==> src/rtl/rv_mc_ctrl.sv <==
// Multi-cycle RV32I control FSM: sequences IF/ID/EX/MEM/WB and drives ALU_OP, enables and mux selects.
// Optional macro RV_MC_ILLEGAL_TRAP_EN: illegal opcodes trap into S_HALT instead of retiring as NOPs.
module rv_mc_ctrl #(
   parameter int STATE_W = 4
) (
   input  logic               clk,
   input  logic               rst,
   input  logic [31:0]        inst,
   input  logic               ZF,
   output logic [3:0]         ALU_OP,
   output logic               PC_Write,
   output logic               PC0_Write,
   output logic               IR_Write,
   output logic               AB_Write,
   output logic               F_Write,
   output logic               MDR_Write,
   output logic               Reg_Write,
   output logic               Mem_Write,
   output logic [1:0]         rs2_imm_s,
   output logic               alu_a_s,
   output logic [1:0]         w_data_s,
   output logic [1:0]         PC_s,
   output logic               HALT,
   output logic [STATE_W-1:0] DBG_STATE
);

   typedef enum logic [STATE_W-1:0] {
      S_IF    = 'd0,  S_ID  = 'd1,  S_EXR = 'd2,  S_EXI  = 'd3,
      S_WB    = 'd4,  S_LUI = 'd5,  S_MADDR = 'd6, S_MRD = 'd7,
      S_LWB   = 'd8,  S_MWR = 'd9,  S_BR  = 'd10, S_JAL  = 'd11,
      S_JALR  = 'd12, S_JWB = 'd13, S_HALT = 'd14
   } state_t;

   typedef struct packed {
      logic [3:0] alu_op;
      logic       pc_write, pc0_write, ir_write, ab_write;
      logic       f_write, mdr_write, reg_write, mem_write;
      logic [1:0] rs2_imm_s;
      logic       alu_a_s;
      logic [1:0] w_data_s, pc_s;
      logic       halt;
   } ctl_t;

   state_t     state, state_nx;
   ctl_t       ctl;
   logic [6:0] opcode;
   logic [2:0] funct3;
   logic       unused_inst_bits;

   assign opcode = inst[6:0];
   assign funct3 = inst[14:12];
   assign unused_inst_bits = ^{inst[31], inst[29:15], inst[11:7]};

   // NOTE: sequential state uses non-blocking assignments so every flop samples pre-edge values.
   always_ff @(posedge clk) begin
      if (rst) state <= S_IF;
      else     state <= state_nx;
   end

   // NOTE: every signal gets a default before the case, so no path leaves one unassigned (no latch).
   always_comb begin
      ctl      = '0;
      state_nx = S_IF;
      unique case (state)
         S_IF: begin
            ctl.ir_write  = 1'b1;
            ctl.pc0_write = 1'b1;
            ctl.pc_write  = 1'b1;
            state_nx      = S_ID;
         end
         S_ID: begin
            ctl.ab_write = 1'b1;
            case (opcode)
               7'b0110011:             state_nx = S_EXR;
               7'b0010011:             state_nx = S_EXI;
               7'b0110111:             state_nx = S_LUI;
               7'b0000011, 7'b0100011: state_nx = S_MADDR;
               7'b1100011:             state_nx = S_BR;
               7'b1101111:             state_nx = S_JAL;
               7'b1100111:             state_nx = S_JALR;
`ifdef RV_MC_ILLEGAL_TRAP_EN
               default:                state_nx = S_HALT;
`else
               default:                state_nx = S_IF;
`endif
            endcase
         end
         S_EXR: begin
            ctl.alu_op  = {inst[30], funct3};
            ctl.f_write = 1'b1;
            state_nx    = S_WB;
         end
         S_EXI: begin
            // Only shifts use inst[30] as an opcode bit; elsewhere it belongs to the immediate.
            ctl.alu_op    = (funct3 == 3'b101) ? {inst[30], 3'b101} : {1'b0, funct3};
            ctl.rs2_imm_s = 2'd1;
            ctl.f_write   = 1'b1;
            state_nx      = S_WB;
         end
         S_WB: begin
            ctl.reg_write = 1'b1;
            state_nx      = S_IF;
         end
         S_LUI: begin
            ctl.reg_write = 1'b1;
            ctl.w_data_s  = 2'd1;
            state_nx      = S_IF;
         end
         S_MADDR: begin
            ctl.rs2_imm_s = 2'd1;
            ctl.f_write   = 1'b1;
            state_nx      = opcode[5] ? S_MWR : S_MRD;
         end
         S_MRD: begin
            ctl.mdr_write = 1'b1;
            state_nx      = S_LWB;
         end
         S_LWB: begin
            ctl.reg_write = 1'b1;
            ctl.w_data_s  = 2'd2;
            state_nx      = S_IF;
         end
         S_MWR: begin
            ctl.mem_write = 1'b1;
            state_nx      = S_IF;
         end
         S_BR: begin
            ctl.alu_op   = 4'b1000;
            ctl.pc_s     = 2'd1;
            ctl.pc_write = ((funct3 == 3'b000) & ZF) | ((funct3 == 3'b001) & ~ZF);
            state_nx     = S_IF;
         end
         S_JAL: begin
            ctl.reg_write = 1'b1;
            ctl.w_data_s  = 2'd3;
            ctl.pc_write  = 1'b1;
            ctl.pc_s      = 2'd1;
            state_nx      = S_IF;
         end
         S_JALR: begin
            ctl.rs2_imm_s = 2'd1;
            ctl.f_write   = 1'b1;
            state_nx      = S_JWB;
         end
         S_JWB: begin
            ctl.reg_write = 1'b1;
            ctl.w_data_s  = 2'd3;
            ctl.pc_write  = 1'b1;
            ctl.pc_s      = 2'd2;
            state_nx      = S_IF;
         end
`ifdef RV_MC_ILLEGAL_TRAP_EN
         S_HALT: begin
            ctl.halt = 1'b1;
            state_nx = S_HALT;
         end
`endif
         default: state_nx = S_IF;
      endcase
   end

   // Reset masks every control output so an abandoned instruction cannot write anything.
   ctl_t ctl_out;
   assign ctl_out = rst ? '0 : ctl;

   assign ALU_OP    = ctl_out.alu_op;
   assign PC_Write  = ctl_out.pc_write;
   assign PC0_Write = ctl_out.pc0_write;
   assign IR_Write  = ctl_out.ir_write;
   assign AB_Write  = ctl_out.ab_write;
   assign F_Write   = ctl_out.f_write;
   assign MDR_Write = ctl_out.mdr_write;
   assign Reg_Write = ctl_out.reg_write;
   assign Mem_Write = ctl_out.mem_write;
   assign rs2_imm_s = ctl_out.rs2_imm_s;
   assign alu_a_s   = ctl_out.alu_a_s;
   assign w_data_s  = ctl_out.w_data_s;
   assign PC_s      = ctl_out.pc_s;
   assign HALT      = ctl_out.halt;
   assign DBG_STATE = state;

endmodule
==> config.mk <==
export PLATFORM = ihp-sg13g2
export DESIGN_NAME = rv_mc_ctrl
export DESIGN_NICKNAME = d
export VERILOG_FILES = /design/src/rtl/rv_mc_ctrl.sv
export SDC_FILE = /design/constraint.sdc
export NUM_CORES = 1
export LEC_CHECK = 0
export BUFFER_PORTS_ARGS = -buffer_cell sg13g2_buf_2
export CORE_AREA = 18 18 81 84
export CTS_BUF_LIST = sg13g2_buf_8
export CTS_CLUSTER_DIAMETER = 100
export CTS_CLUSTER_SIZE = 6
export DETAILED_ROUTE_END_ITERATION = 10
export DIE_AREA = 0 0 99 102
export SLEW_MARGIN = 20
export SYNTH_ARGS = -nofsm -noshare
export SYNTH_HDL_FRONTEND = slang
export SYNTH_SLANG_ARGS = --single-unit
==> constraint.sdc <==
create_clock -name clk -period 1 [get_ports clk]
set_input_delay 0.1 -clock clk [delete_from_list [all_inputs] [get_ports clk]]
set_output_delay 0.1 -clock clk [all_outputs]
set_load 0.01 [all_outputs]
== Yosys cells after proc, flatten, opt, wreduce, memory -nomap -nowiden ==
Cells that the tools add are included.
Cells by class
  eq/ne operators: 23
  mux-type cells: 16
  bitwise operators: 4
  reductions and logical operators: 10
Operators by type and width (number)
  $pmux W4 S7: 1
  $eq A4 B4 Y1 const B: 6
  $pmux W4 S6: 1
  $eq A7 B6 Y1 const B: 3
  $eq A7 B7 Y1 const B: 3
  $mux W20: 1
  $eq A4 B3 Y1 const B: 4
  $pmux W4 S3: 1
  $eq A4 B2 Y1 const B: 2
  $mux W4: 2
  $reduce_or A2 Y1: 4
  $eq A7 B2 Y1 const B: 1
  $eq A7 B5 Y1 const B: 1
  $mux W1: 6
  $pmux W2 S3: 1
  $reduce_or A3 Y1: 2
  $reduce_or A5 Y1: 1
  $eq A4 B1 Y1 const B: 1
  $logic_not A4 Y1: 1
  $pmux W2 S2: 1
  $reduce_or A4 Y1: 1
  $eq A3 B1 Y1 const B: 1
  $eq A3 B3 Y1 const B: 1
  $logic_not A3 Y1: 1
  5 further kinds: 6
Storage, ports and cells
  register bits after elaboration: 4
  bits of input ports: 35
  output and inout port bits: 24
  logic and storage cells: 54

== Depth between registers and ports, before layout ==
Gate-level depths: netlist of run 1.
  depth after elaboration: 5
  mapped depth: 5
  gate-level depth less buffers: 4

== Worst setup path after synthesis of run 1 ==
OpenSTA, ideal clock, no wires.
  path type: flip-flop to output port
  from: register state[2], in the netlist DBG_STATE[2]
  to: output port PC0_Write
  data arrival time: 0.758 ns
  required time: 0.900 ns
  slack: 0.142 ns
  cell stages (with the launch flop): 5
  buffers on the path: 2
  path through: dfrbpq_1 > or2_1 > buf_4 > nor4_1 > buf_1
Between the ends
  cells in the longest elaborated chain, start to end: 3
Ends and longest elaborated chain
  start: declaration: RTL line 44  | state_t state, state_nx;
  start signal: assignment: RTL line 57  | else state <= state_nx;
  $logic_not A4 Y1: RTL line 64  | unique case (state)
  $mux W2: RTL line 64
  $mux W20: RTL line 164  | assign ctl_out = rst ? '0 : ctl;
  end: declaration: RTL line 12  | output logic PC0_Write,
Every way passes these cells.

== Worst setup path in the final report of run 1 ==
  from: register state[2], in the netlist DBG_STATE[2]
  to: output port Reg_Write
Between the ends
  cells in the longest elaborated chain, start to end: 4
  elaborated cells between the ends (all ways): 8
  classes of those cells: eq/ne: 5; mux: 2; reduce/logical: 1
Ends and longest elaborated chain
  $eq A4 B4 Y1 / $eq A4 B3 Y1 (equally long branches): RTL line 64
  $reduce_or A5 Y1 (no line) *
  $mux W1 *: RTL line 64
  $mux W20 *: RTL line 164
  end: declaration: RTL line 17  | output logic Reg_Write,
Mark *: on every way between the ends. The rest lies on a longest branch, timed or not.

==> summary.json, run 1 <==
{
  "outcome": {"value": "finished, final reports clean"},
  "timing.max_slew.rel_slack": {"value": 0.9355},
  "cap_viol_max_count": {"value": 0},
  "p_per_area": {"value": 360.8, "unit": "mW/mm^2"},
  "global_route.overflow_total": {"value": 0},
  "power.ir.vdd_worst": {"value": 7.704, "unit": "mV"},
  "place.gp.congestion": {"value": 0.5000},
  "finish.instance_area": {"value": 0.001755, "unit": "sq mm"},
  "floorplan.core_area": {"value": 0.004010, "unit": "sq mm"},
  "synthTopCellsByCount": {"value": "sg13g2_a21oi_1, sg13g2_nor2_1, sg13g2_o21ai_1"},
  "synthCells": {"value": 103},
  "cell_area_after_synthesis": {"value": 0.001194, "unit": "sq mm"},
  "dominant_combinational_cell_family_by_area_after_synthesis": {"value": "simple AND/OR/NAND/NOR gates"},
  "synthSimpleGateAreaFrac": {"value": 0.4438},
  "timing.critical_path.fanout_max": {"value": 6},
  "drive_gt1_frac": {"value": 0.4076},
  "timing.fmax": {"value": 1.042, "unit": "GHz"},
  "io_port_bufs": {"value": 34},
  "track_usage": {"value": 0.04360},
  "ys_seq_elements": {"value": 4},
  "floorplan.initialDensity": {"value": 0.2977},
  "cts_buffer_depth": {"value": 2},
  "post_drt_via_cell_ratio": {"value": 5.191},
  "dp_slack": {"value": 0.04068, "unit": "ns"},
  "detailedRoute.firstPassIterationCount": {"value": 4},
  "ctsHtreeMaxLevel": {"value": 1},
  "drtIter0Drc": {"value": 53},
  "grt_start_max_net_pins": {"value": 9},
  "remaining_drc_errors": {"value": 0},
  "rsz0062_at_grt": {"value": "yes"},
  "finalSetupViolCount": {"value": 0},
  "path_class": {"value": "reg -> out"},
  "wl_per_cell": {"value": 20.50, "unit": "microns"},
  "layout_setup_ws": {"value": 0.03991, "unit": "ns"},
  "synth.largest_area_cell": {"value": "sg13g2_dfrbpq_1"},
  "hpwl": {"value": 2625, "unit": "microns"},
  "dominantRegCellSynth": {"value": "sg13g2_dfrbpq_1"},
  "data_required_time_of_the_worst_path": {"value": 0.90, "unit": "ns"},
  "largest_register_ffs": {"value": 4},
  "type_of_element_capturing_the_critical_path": {"value": "output port"},
  "fanout_violations": {"value": 0},
  "tritoncts_num_sinks": {"value": 4},
  "finalWirelength": {"value": 3219, "unit": "microns"},
  "antenna_violating_nets_post_route": {"value": 0},
  "worst-endpoint-arrival": {"value": 0.86, "unit": "ns"},
  "post_synth_main_area_contributors": {"value": "sg13g2_dfrbpq_1, sg13g2_a21oi_1, sg13g2_buf_8"},
  "post-synth-top-area-fraction": {"value": 0.1641},
  "ioPinCount": {"value": 59},
  "clk_latency": {"value": 0.12, "unit": "ns"},
  "timing_hold_violations_final": {"value": 0},
  "finalClockSkew": {"value": 0.00002171, "unit": "ns"},
  "synthMuxAreaShare": {"value": 0.01520},
  "number_of_antenna_violations_at_the_first_check_in_global_routing": {"value": 0},
  "ctsRootBufferMaster": {"value": "sg13g2_buf_8"},
  "grt_pass1_wl": {"value": 4939, "unit": "microns"},
  "chipWidth": {"value": 99, "unit": "microns"},
  "nWellTaps": {"value": 0},
  "synth.most_common_cell": {"value": "sg13g2_a21oi_1"},
  "synth_warnings": {"value": 1},
  "worst_setup_hold_path_clk_slew": {"value": 0.02, "unit": "ns"},
  "period_minus_slack": {"value": 0.9601, "unit": "ns"},
  "rows": {"value": 17},
  "tightestPinTransition": {"value": 0.1617, "unit": "ns"},
  "floorplan.die_area": {"value": 0.01010, "unit": "sq mm"},
  "synthToLayoutAreaGrowth": {"value": 46.96, "unit": "%"},
  "nets": {"value": 194},
  "first_global_vias": {"value": 769},
  "synth_cell_type_count": {"value": 30},
  "postSynthAreaPerCell": {"value": 11.59, "unit": "sq um"},
  "cts_tree": {"value": "done"},
  "fin_util": {"value": 0.4376},
  "vertical_die_dimension": {"value": 102, "unit": "microns"},
  "xor_and_xnor_area_share_after_synthesis": {"value": 0.06080},
  "placed_cell_area": {"value": 0.001502, "unit": "sq mm"},
  "final.period_utilization": {"value": 0.9601},
  "number_of_slew_limit_violations_in_the_final_report": {"value": 0},
  "synth.yosys.seq_area_share": {"value": 0.1641},
  "timing.critical_path.from_type": {"value": "flop"},
  "hold_path_class": {"value": "in -> reg"},
  "power.static_leakage": {"value": 151.3, "unit": "nW"},
  "complex_gate_fraction_of_the_synthesized_area": {"value": 0.1717},
  "numCtsBuffers": {"value": 3},
  "num_vias": {"value": 815},
  "num_antenna_cells": {"value": 0}
}
-- final cells by class --
| class | instances | area (sq um) |
|---|---|---|
| Timing Repair Buffer | 56 | 538.9 |
| Fill cell | 264 | 2255 |
| Multi-Input combinational cell | 83 | 867.3 |
| Clock buffer | 3 | 70.76 |
| Sequential cell | 4 | 203.2 |
| Inverter | 4 | 23.59 |
| Tie cell | 7 | 50.80 |
-- metal layers --
metal,routed length [microns],vias to the layer above,global-route usage,share of wire
Metal5,3,-,0,0.00093
Metal4,29,2,0,0.0090
Metal3,1242,10,0.06466,0.39
Metal1,-,449,-,-
Metal2,1944,354,0.1147,0.60
-- kinds of logic after synthesis --
| kind of cell | count (synthesis) |
|---|---|
| XOR/XNOR | 5 |
| buffers and inverters | 14 |
| other | 2 |
| multiplexers | 1 |
| AO/OA/AOI/OAI | 22 |
| flip-flops | 4 |
| AND/OR/NAND/NOR | 55 |
-- worst paths after layout --
| kind | start | endpoint | slack [ns] | depth (start not counted) |
|---|---|---|---|---|
| setup reg to reg | DBG_STATE[1] | DBG_STATE[3] | 0.06 | 5 |
| hold reg to reg | DBG_STATE[2] | DBG_STATE[3] | 0.44 | 3 |
| hold / removal | inst[6] | DBG_STATE[3] | 0.22 | 3 |
| setup / recovery | DBG_STATE[2] | Reg_Write | 0.04 | 6 |
-- per-stage QoR --
stage,hold slack (ns),setup TNS [ns],power (mW),instances
6_report,0.2237,0,0.6331,157
5_1_grt,0.2393,-0.05981,0.6610,157
4_1_cts,0.2156,-0.01023,0.6236,148
3_5_place_dp,0.3368,0,0.3394,145
3_3_place_gp,0.3342,0,0.3365,145
2_1_floorplan,0.2115,0,0.2975,108
-- power by group --
part / internal [mW] / total (mW) / switching [mW]
logic: 0.0646 / 0.129 / 0.0640
registers: 0.224 / 0.229 / 0.00579
clock network: 0.219 / 0.275 / 0.0557
total: 0.507 / 0.633 / 0.125
-- timing repair --
| item | CTS | global route |
|---|---|---|
| hold buffers | 0 | 0 |
| setup endpoints to repair | 10 | 13 |
| pin swaps | 0 | 5 |
| resized for setup | 7 | 15 |
| setup buffers | 0 | 9 |
-- critical path, cell delays in order (launching register included) --
cell             delay, ns
sg13g2_dfrbpq_2       0.19
sg13g2_buf_8          0.08
sg13g2_nand2b_2       0.12
sg13g2_or2_1          0.11
sg13g2_o21ai_1        0.04
sg13g2_nor2b_1        0.11
sg13g2_buf_2          0.09
-- placed cells by master (no fill, tap or decap), types with 4 or more instances in the layout --
cell type	Yosys	final
sg13g2_nor2_1	8	5
sg13g2_buf_1	5	15
sg13g2_nor2_2	1	4
sg13g2_nor3_1	6	6
sg13g2_tiehi	1	4
sg13g2_dfrbpq_2	0	4
sg13g2_or2_1	6	5
sg13g2_nand2b_1	6	4
sg13g2_a21oi_1	12	12
sg13g2_nand2b_2	2	4
sg13g2_nand2_1	5	4
sg13g2_o21ai_1	7	7
sg13g2_buf_2	0	37
sg13g2_buf_8	3	7
Note: power is estimated with default switching activity, not from simulation.
==> run 2, diff against run 1 <==
Clock period 1 ns to 1.1 ns, I/O delays scaled along.
==> run 2 against run 1 <==
Via count shrank 5.2%. Final area decreased by 11%. Critical path depth did not move. First-iteration DRC count fell by 5.7%. Worst hold slack better by 0.0029 ns. Clock-buffer cell count unchanged. Global-route usage fell by 0.11 points. Worst setup slack improved by 0.032 ns.
==> summary.json, run 2 (same netlist as run 1, synthesis figures left out) <==
{
  "finish.instance_area": {"value": 0.001569, "unit": "sq mm"},
  "track_usage": {"value": 0.04245},
  "route.metal4.wl": {"value": 25, "unit": "microns"},
  "timing.fmax": {"value": 0.9724, "unit": "GHz"},
  "floorplan.die_area": {"value": 0.01010, "unit": "sq mm"},
  "route.layer.metal2.wl": {"value": 1709, "unit": "microns"},
  "drive_gt1_frac": {"value": 0.3586},
  "place.gp.congestion": {"value": 0.5047},
  "worst-endpoint-arrival": {"value": 0.92, "unit": "ns"},
  "nets": {"value": 182},
  "power.ir.vdd_worst": {"value": 2.110, "unit": "mV"},
  "first_global_vias": {"value": 831},
  "seq_cell_area": {"value": 203.2, "unit": "sq um"},
  "floorplan.initialDensity": {"value": 0.2977},
  "remaining_drc_errors": {"value": 0},
  "fin_util": {"value": 0.3914},
  "timing.critical_path.fanout_max": {"value": 8},
  "fanout_violations": {"value": 0},
  "wl_per_cell": {"value": 20.57, "unit": "microns"},
  "numCtsBuffers": {"value": 3},
  "vertical_die_dimension": {"value": 102, "unit": "microns"},
  "finalClockSkew": {"value": 0.0002893, "unit": "ns"},
  "tritoncts_num_sinks": {"value": 4},
  "io_port_bufs": {"value": 34},
  "layout_commonest_cell": {"value": "sg13g2_buf_2"},
  "layout_setup_ws": {"value": 0.07164, "unit": "ns"},
  "ioPinCount": {"value": 59},
  "number_of_slew_limit_violations_in_the_final_report": {"value": 0},
  "finalSetupViolCount": {"value": 0},
  "dp_slack": {"value": 0.1332, "unit": "ns"},
  "final.period_utilization": {"value": 0.9349},
  "chipWidth": {"value": 99, "unit": "microns"},
  "leading_cell_types_in_the_layout_fill_and_taps_excluded": {"value": "sg13g2_buf_2, sg13g2_a21oi_1, sg13g2_buf_1, sg13g2_nor2_1, sg13g2_o21ai_1"},
  "path_class": {"value": "reg -> out"},
  "ctsRootBufferMaster": {"value": "sg13g2_buf_8"},
  "grt_start_max_net_pins": {"value": 9},
  "num_vias": {"value": 773},
  "layoutNonFillerInstCount": {"value": 145},
  "fin_total_pwr": {"value": 0.5572, "unit": "mW"},
  "routed-wl-metal3": {"value": 1248, "unit": "microns"},
  "post_drt_via_cell_ratio": {"value": 5.331},
  "p_per_area": {"value": 355.1, "unit": "mW/mm^2"},
  "ctsHtreeMaxLevel": {"value": 1},
  "cts.hold.buffers_added": {"value": 0},
  "tightestPinTransition": {"value": 0.1890, "unit": "ns"},
  "cap_viol_max_count": {"value": 0},
  "filler_cell_count": {"value": 271},
  "global_route.overflow_total": {"value": 0},
  "number_of_antenna_violations_at_the_first_check_in_global_routing": {"value": 0},
  "grt_pass1_wl": {"value": 4795, "unit": "microns"},
  "finalWirelength": {"value": 2983, "unit": "microns"},
  "nWellTaps": {"value": 0},
  "worst_setup_hold_path_clk_slew": {"value": 0.02, "unit": "ns"},
  "drtIter0Drc": {"value": 50},
  "detailedRoute.firstPassIterationCount": {"value": 4},
  "period_minus_slack": {"value": 1.028, "unit": "ns"},
  "outcome": {"value": "finished, final reports clean"},
  "timing.setup.tns": {"value": 0, "unit": "ns"},
  "timing.max_slew.rel_slack": {"value": 0.9246},
  "multi_input_area": {"value": 840.1, "unit": "sq um"},
  "largest_register_ffs": {"value": 4},
  "number_of_placed_cells_counting_well_taps": {"value": 140},
  "hold_path_class": {"value": "in -> reg"},
  "type_of_element_capturing_the_critical_path": {"value": "output port"},
  "placed_cell_area": {"value": 0.001461, "unit": "sq mm"},
  "timing.critical_path.from_type": {"value": "flop"},
  "power.static_leakage": {"value": 159.3, "unit": "nW"},
  "rows": {"value": 17},
  "data_required_time_of_the_worst_path": {"value": 0.99, "unit": "ns"},
  "floorplan.core_area": {"value": 0.004010, "unit": "sq mm"},
  "hpwl": {"value": 2519, "unit": "microns"},
  "clk_latency": {"value": 0.12, "unit": "ns"},
  "timing_hold_violations_final": {"value": 0},
  "cts_tree": {"value": "done"},
  "rsz0062_at_grt": {"value": "no"},
  "synthToLayoutAreaGrowth": {"value": 31.46, "unit": "%"},
  "hold_slack": {"value": 0.2266, "unit": "ns"},
  "antenna_violating_nets_post_route": {"value": 0},
  "num_antenna_cells": {"value": 0},
  "cts_buffer_depth": {"value": 2}
}
run 2: layout make-up:
class | count | area share
tie cells | 7 | 0.03237
repair buffers | 44 | 0.2439
inverters | 4 | 0.01387
flip-flops and latches | 4 | 0.1295
multi-input cells | 83 | 0.5353
clock buffers | 3 | 0.04509
run 2: where the power goes:
| part | internal (mW) | switching (mW) | total (mW) |
|---|---|---|---|
| clock network | 0.199 | 0.0500 | 0.249 |
| registers | 0.203 | 0.00455 | 0.208 |
| logic | 0.0469 | 0.0530 | 0.100 |
| total | 0.449 | 0.108 | 0.557 |
run 2: worst max-delay path: stages, from the launching register on:
cell             delay [ns]
sg13g2_dfrbpq_2        0.22
sg13g2_buf_1           0.11
sg13g2_nand2_1         0.10
sg13g2_or2_1           0.13
sg13g2_o21ai_1         0.04
sg13g2_nor2b_1         0.11
sg13g2_buf_2           0.09
run 2: worst paths after layout:
check | to | depth (start not counted) | startpoint | slack, ns
setup reg to reg | DBG_STATE[3] | 5 | DBG_STATE[3] | 0.14
hold / removal | DBG_STATE[3] | 3 | inst[6] | 0.23
hold reg to reg | DBG_STATE[3] | 3 | DBG_STATE[2] | 0.45
setup / recovery | Reg_Write | 6 | DBG_STATE[1] | 0.07
run 2: metal layers:
layer | global-route usage | part of all wire
Metal5 | 0 | 0
Metal2 | 0.1048 | 0.57
Metal3 | 0.06838 | 0.42
Metal4 | 0 | 0.0084
run 2: what timing repair did:
action	in CTS	in global routing
setup buffers	0	2
gates resized for setup	1	8
setup endpoints to repair	1	6
pin swaps	0	2
cloned	0	0
==> run 3, diff against run 2 <==
Settings changed: ABC_CLOCK_PERIOD_IN_PS set to 1100, RECOVER_POWER set to 50.
==> run 3 against run 2 <==
First-iteration DRC count increased by 16%. Core utilization decreased by 0.23 points. Wire length about the same. Largest power group unchanged. Critical endpoint unchanged. Sequential power about the same. Combinational power about the same. Die area unchanged. Clock power about the same.
==> summary.json, run 3 (same netlist as run 1, synthesis figures left out) <==
{
  "outcome": {"value": "finished, final reports clean"},
  "finalWirelength": {"value": 2984, "unit": "microns"},
  "grt_pass1_wl": {"value": 4795, "unit": "microns"},
  "timing.critical_path.fanout_max": {"value": 8},
  "rows": {"value": 17},
  "timing.critical_path.from_type": {"value": "flop"},
  "number_of_slew_limit_violations_in_the_final_report": {"value": 0},
  "critPathTopFamily": {"value": "simple AND/OR/NAND/NOR gates"},
  "wl_per_cell": {"value": 20.58, "unit": "microns"},
  "detailedRoute.firstPassIterationCount": {"value": 4},
  "chipWidth": {"value": 99, "unit": "microns"},
  "place.gp.congestion": {"value": 0.5047},
  "cp_slowest_cell": {"value": "sg13g2_dfrbpq_2"},
  "data_required_time_of_the_worst_path": {"value": 0.99, "unit": "ns"},
  "power.ir.vdd_worst": {"value": 2.110, "unit": "mV"},
  "worst_setup_hold_path_clk_slew": {"value": 0.02, "unit": "ns"},
  "p_per_area": {"value": 356.8, "unit": "mW/mm^2"},
  "nets": {"value": 182},
  "cp.buffers_inverters": {"value": 2},
  "floorplan.initialDensity": {"value": 0.2977},
  "first_global_vias": {"value": 831},
  "leading_cell_types_in_the_layout_fill_and_taps_excluded": {"value": "sg13g2_buf_2, sg13g2_buf_1, sg13g2_a21oi_1, sg13g2_nor2_1, sg13g2_o21ai_1"},
  "synthToLayoutAreaGrowth": {"value": 30.70, "unit": "%"},
  "track_usage": {"value": 0.04245},
  "num_vias": {"value": 777},
  "cts_buffer_depth": {"value": 2},
  "numCtsBuffers": {"value": 3},
  "drtIter0Drc": {"value": 58},
  "vertical_die_dimension": {"value": 102, "unit": "microns"},
  "timing_hold_violations_final": {"value": 0},
  "type_of_element_capturing_the_critical_path": {"value": "output port"},
  "tritoncts_num_sinks": {"value": 4},
  "cpPeakStageDelay": {"value": 0.22, "unit": "ns"},
  "floorplan.die_area": {"value": 0.01010, "unit": "sq mm"},
  "power.static_leakage": {"value": 158.9, "unit": "nW"},
  "timing.max_slew.rel_slack": {"value": 0.9246},
  "tightestPinTransition": {"value": 0.1890, "unit": "ns"},
  "path_class": {"value": "reg -> out"},
  "finalClockSkew": {"value": 0.0002893, "unit": "ns"},
  "hpwl": {"value": 2519, "unit": "microns"},
  "crit_path_cell_trace": {"value": "buf_1 -> nand2_1 -> or2_1 -> o21ai_1 -> nor2b_1 -> buf_2"},
  "timing.setup.tns": {"value": 0, "unit": "ns"},
  "rsz0062_at_grt": {"value": "no"},
  "fanout_violations": {"value": 0},
  "nWellTaps": {"value": 0},
  "ctsRootBufferMaster": {"value": "sg13g2_buf_8"},
  "hold_slack": {"value": 0.2266, "unit": "ns"},
  "ioPinCount": {"value": 59},
  "layout_commonest_cell": {"value": "sg13g2_buf_2"},
  "post_drt_via_cell_ratio": {"value": 5.359},
  "antenna_violating_nets_post_route": {"value": 0},
  "global_route.overflow_total": {"value": 0},
  "floorplan.core_area": {"value": 0.004010, "unit": "sq mm"},
  "cts_tree": {"value": "done"},
  "remaining_drc_errors": {"value": 0},
  "drive_gt1_frac": {"value": 0.3241},
  "period_minus_slack": {"value": 1.027, "unit": "ns"},
  "fin_util": {"value": 0.3891},
  "clk_latency": {"value": 0.12, "unit": "ns"},
  "fin_total_pwr": {"value": 0.5567, "unit": "mW"},
  "number_of_antenna_violations_at_the_first_check_in_global_routing": {"value": 0},
  "io_port_bufs": {"value": 34},
  "timing.fmax": {"value": 0.9733, "unit": "GHz"},
  "cap_viol_max_count": {"value": 0},
  "grt_start_max_net_pins": {"value": 9},
  "ctsHtreeMaxLevel": {"value": 1},
  "num_antenna_cells": {"value": 0},
  "finalSetupViolCount": {"value": 0},
  "hold_path_class": {"value": "in -> reg"},
  "worst-endpoint-arrival": {"value": 0.92, "unit": "ns"},
  "largest_register_ffs": {"value": 4},
  "final.period_utilization": {"value": 0.9341}
}
==> run 3: changes by cell type in the layout (fill, tap and decap cells not counted) <==
cell | before | now
sg13g2_buf_1 | 9 | 14
sg13g2_buf_2 | 35 | 30
==> run 3: cell type report <==
cell class	instances	area [sq um]
multi-input cells	83	840.1
flip-flops and latches	4	203.2
fillers	273	2449
repair buffers	44	373.8
tie cells	7	50.80
clock buffers	3	70.76
inverters	4	21.77
==> run 3: path summary, 6_finish.rpt <==
path / depth (start not counted) / start / end / slack (ns)
worst max register to register: 5 / DBG_STATE[3] / DBG_STATE[3] / 0.14
worst min register to register: 3 / DBG_STATE[2] / DBG_STATE[3] / 0.45
worst max-delay path: 6 / DBG_STATE[1] / Reg_Write / 0.07
worst min-delay path: 3 / inst[6] / DBG_STATE[3] / 0.23
==> run 3: tightest hold or removal path, delay by kind of cell <==
family / cells / cell delay, ns
buffers and inverters: 1 / 0.09
AO/OA/AOI/OAI: 1 / 0.06
AND/OR/NAND/NOR: 1 / 0.05
==> run 3: per-layer routing <==
| layer | share of wire | wire (microns) | global-route usage | up-vias |
|---|---|---|---|---|
| Metal1 | - | - | - | 427 |
| Metal2 | 0.57 | 1707 | 0.1048 | 340 |
| Metal3 | 0.42 | 1249 | 0.06838 | 10 |
| Metal4 | 0.0090 | 27 | 0 | 0 |
| Metal5 | 0 | 0 | 0 | - |
==> run 3: per-stage QoR <==
| step | instance area, sq um | setup WS [ns] | std cells |
|---|---|---|---|
| after floorplan | 1230 | 0.2318 | 108 |
| after global placement | 1461 | 0.1392 | 140 |
| after detailed placement | 1461 | 0.1332 | 140 |
| after CTS | 1533 | 0.01134 | 143 |
| after global routing | 1560 | 0.006708 | 145 |
| final | 1560 | 0.07254 | 145 |
==> run 3: what timing repair did <==
item	4_1_cts	5_1_grt
pin swaps	0	2
setup endpoints to repair	1	6
hold endpoints to repair	0	0
hold buffers	0	0
gates resized for setup	1	8
setup buffers	0	2
==> run 3: report_power, final <==
group          internal (mW)  total [mW]  switching, mW
registers              0.203       0.208        0.00454
clock network          0.199       0.249         0.0500
logic                 0.0464      0.0994         0.0530
total                  0.449       0.557          0.108
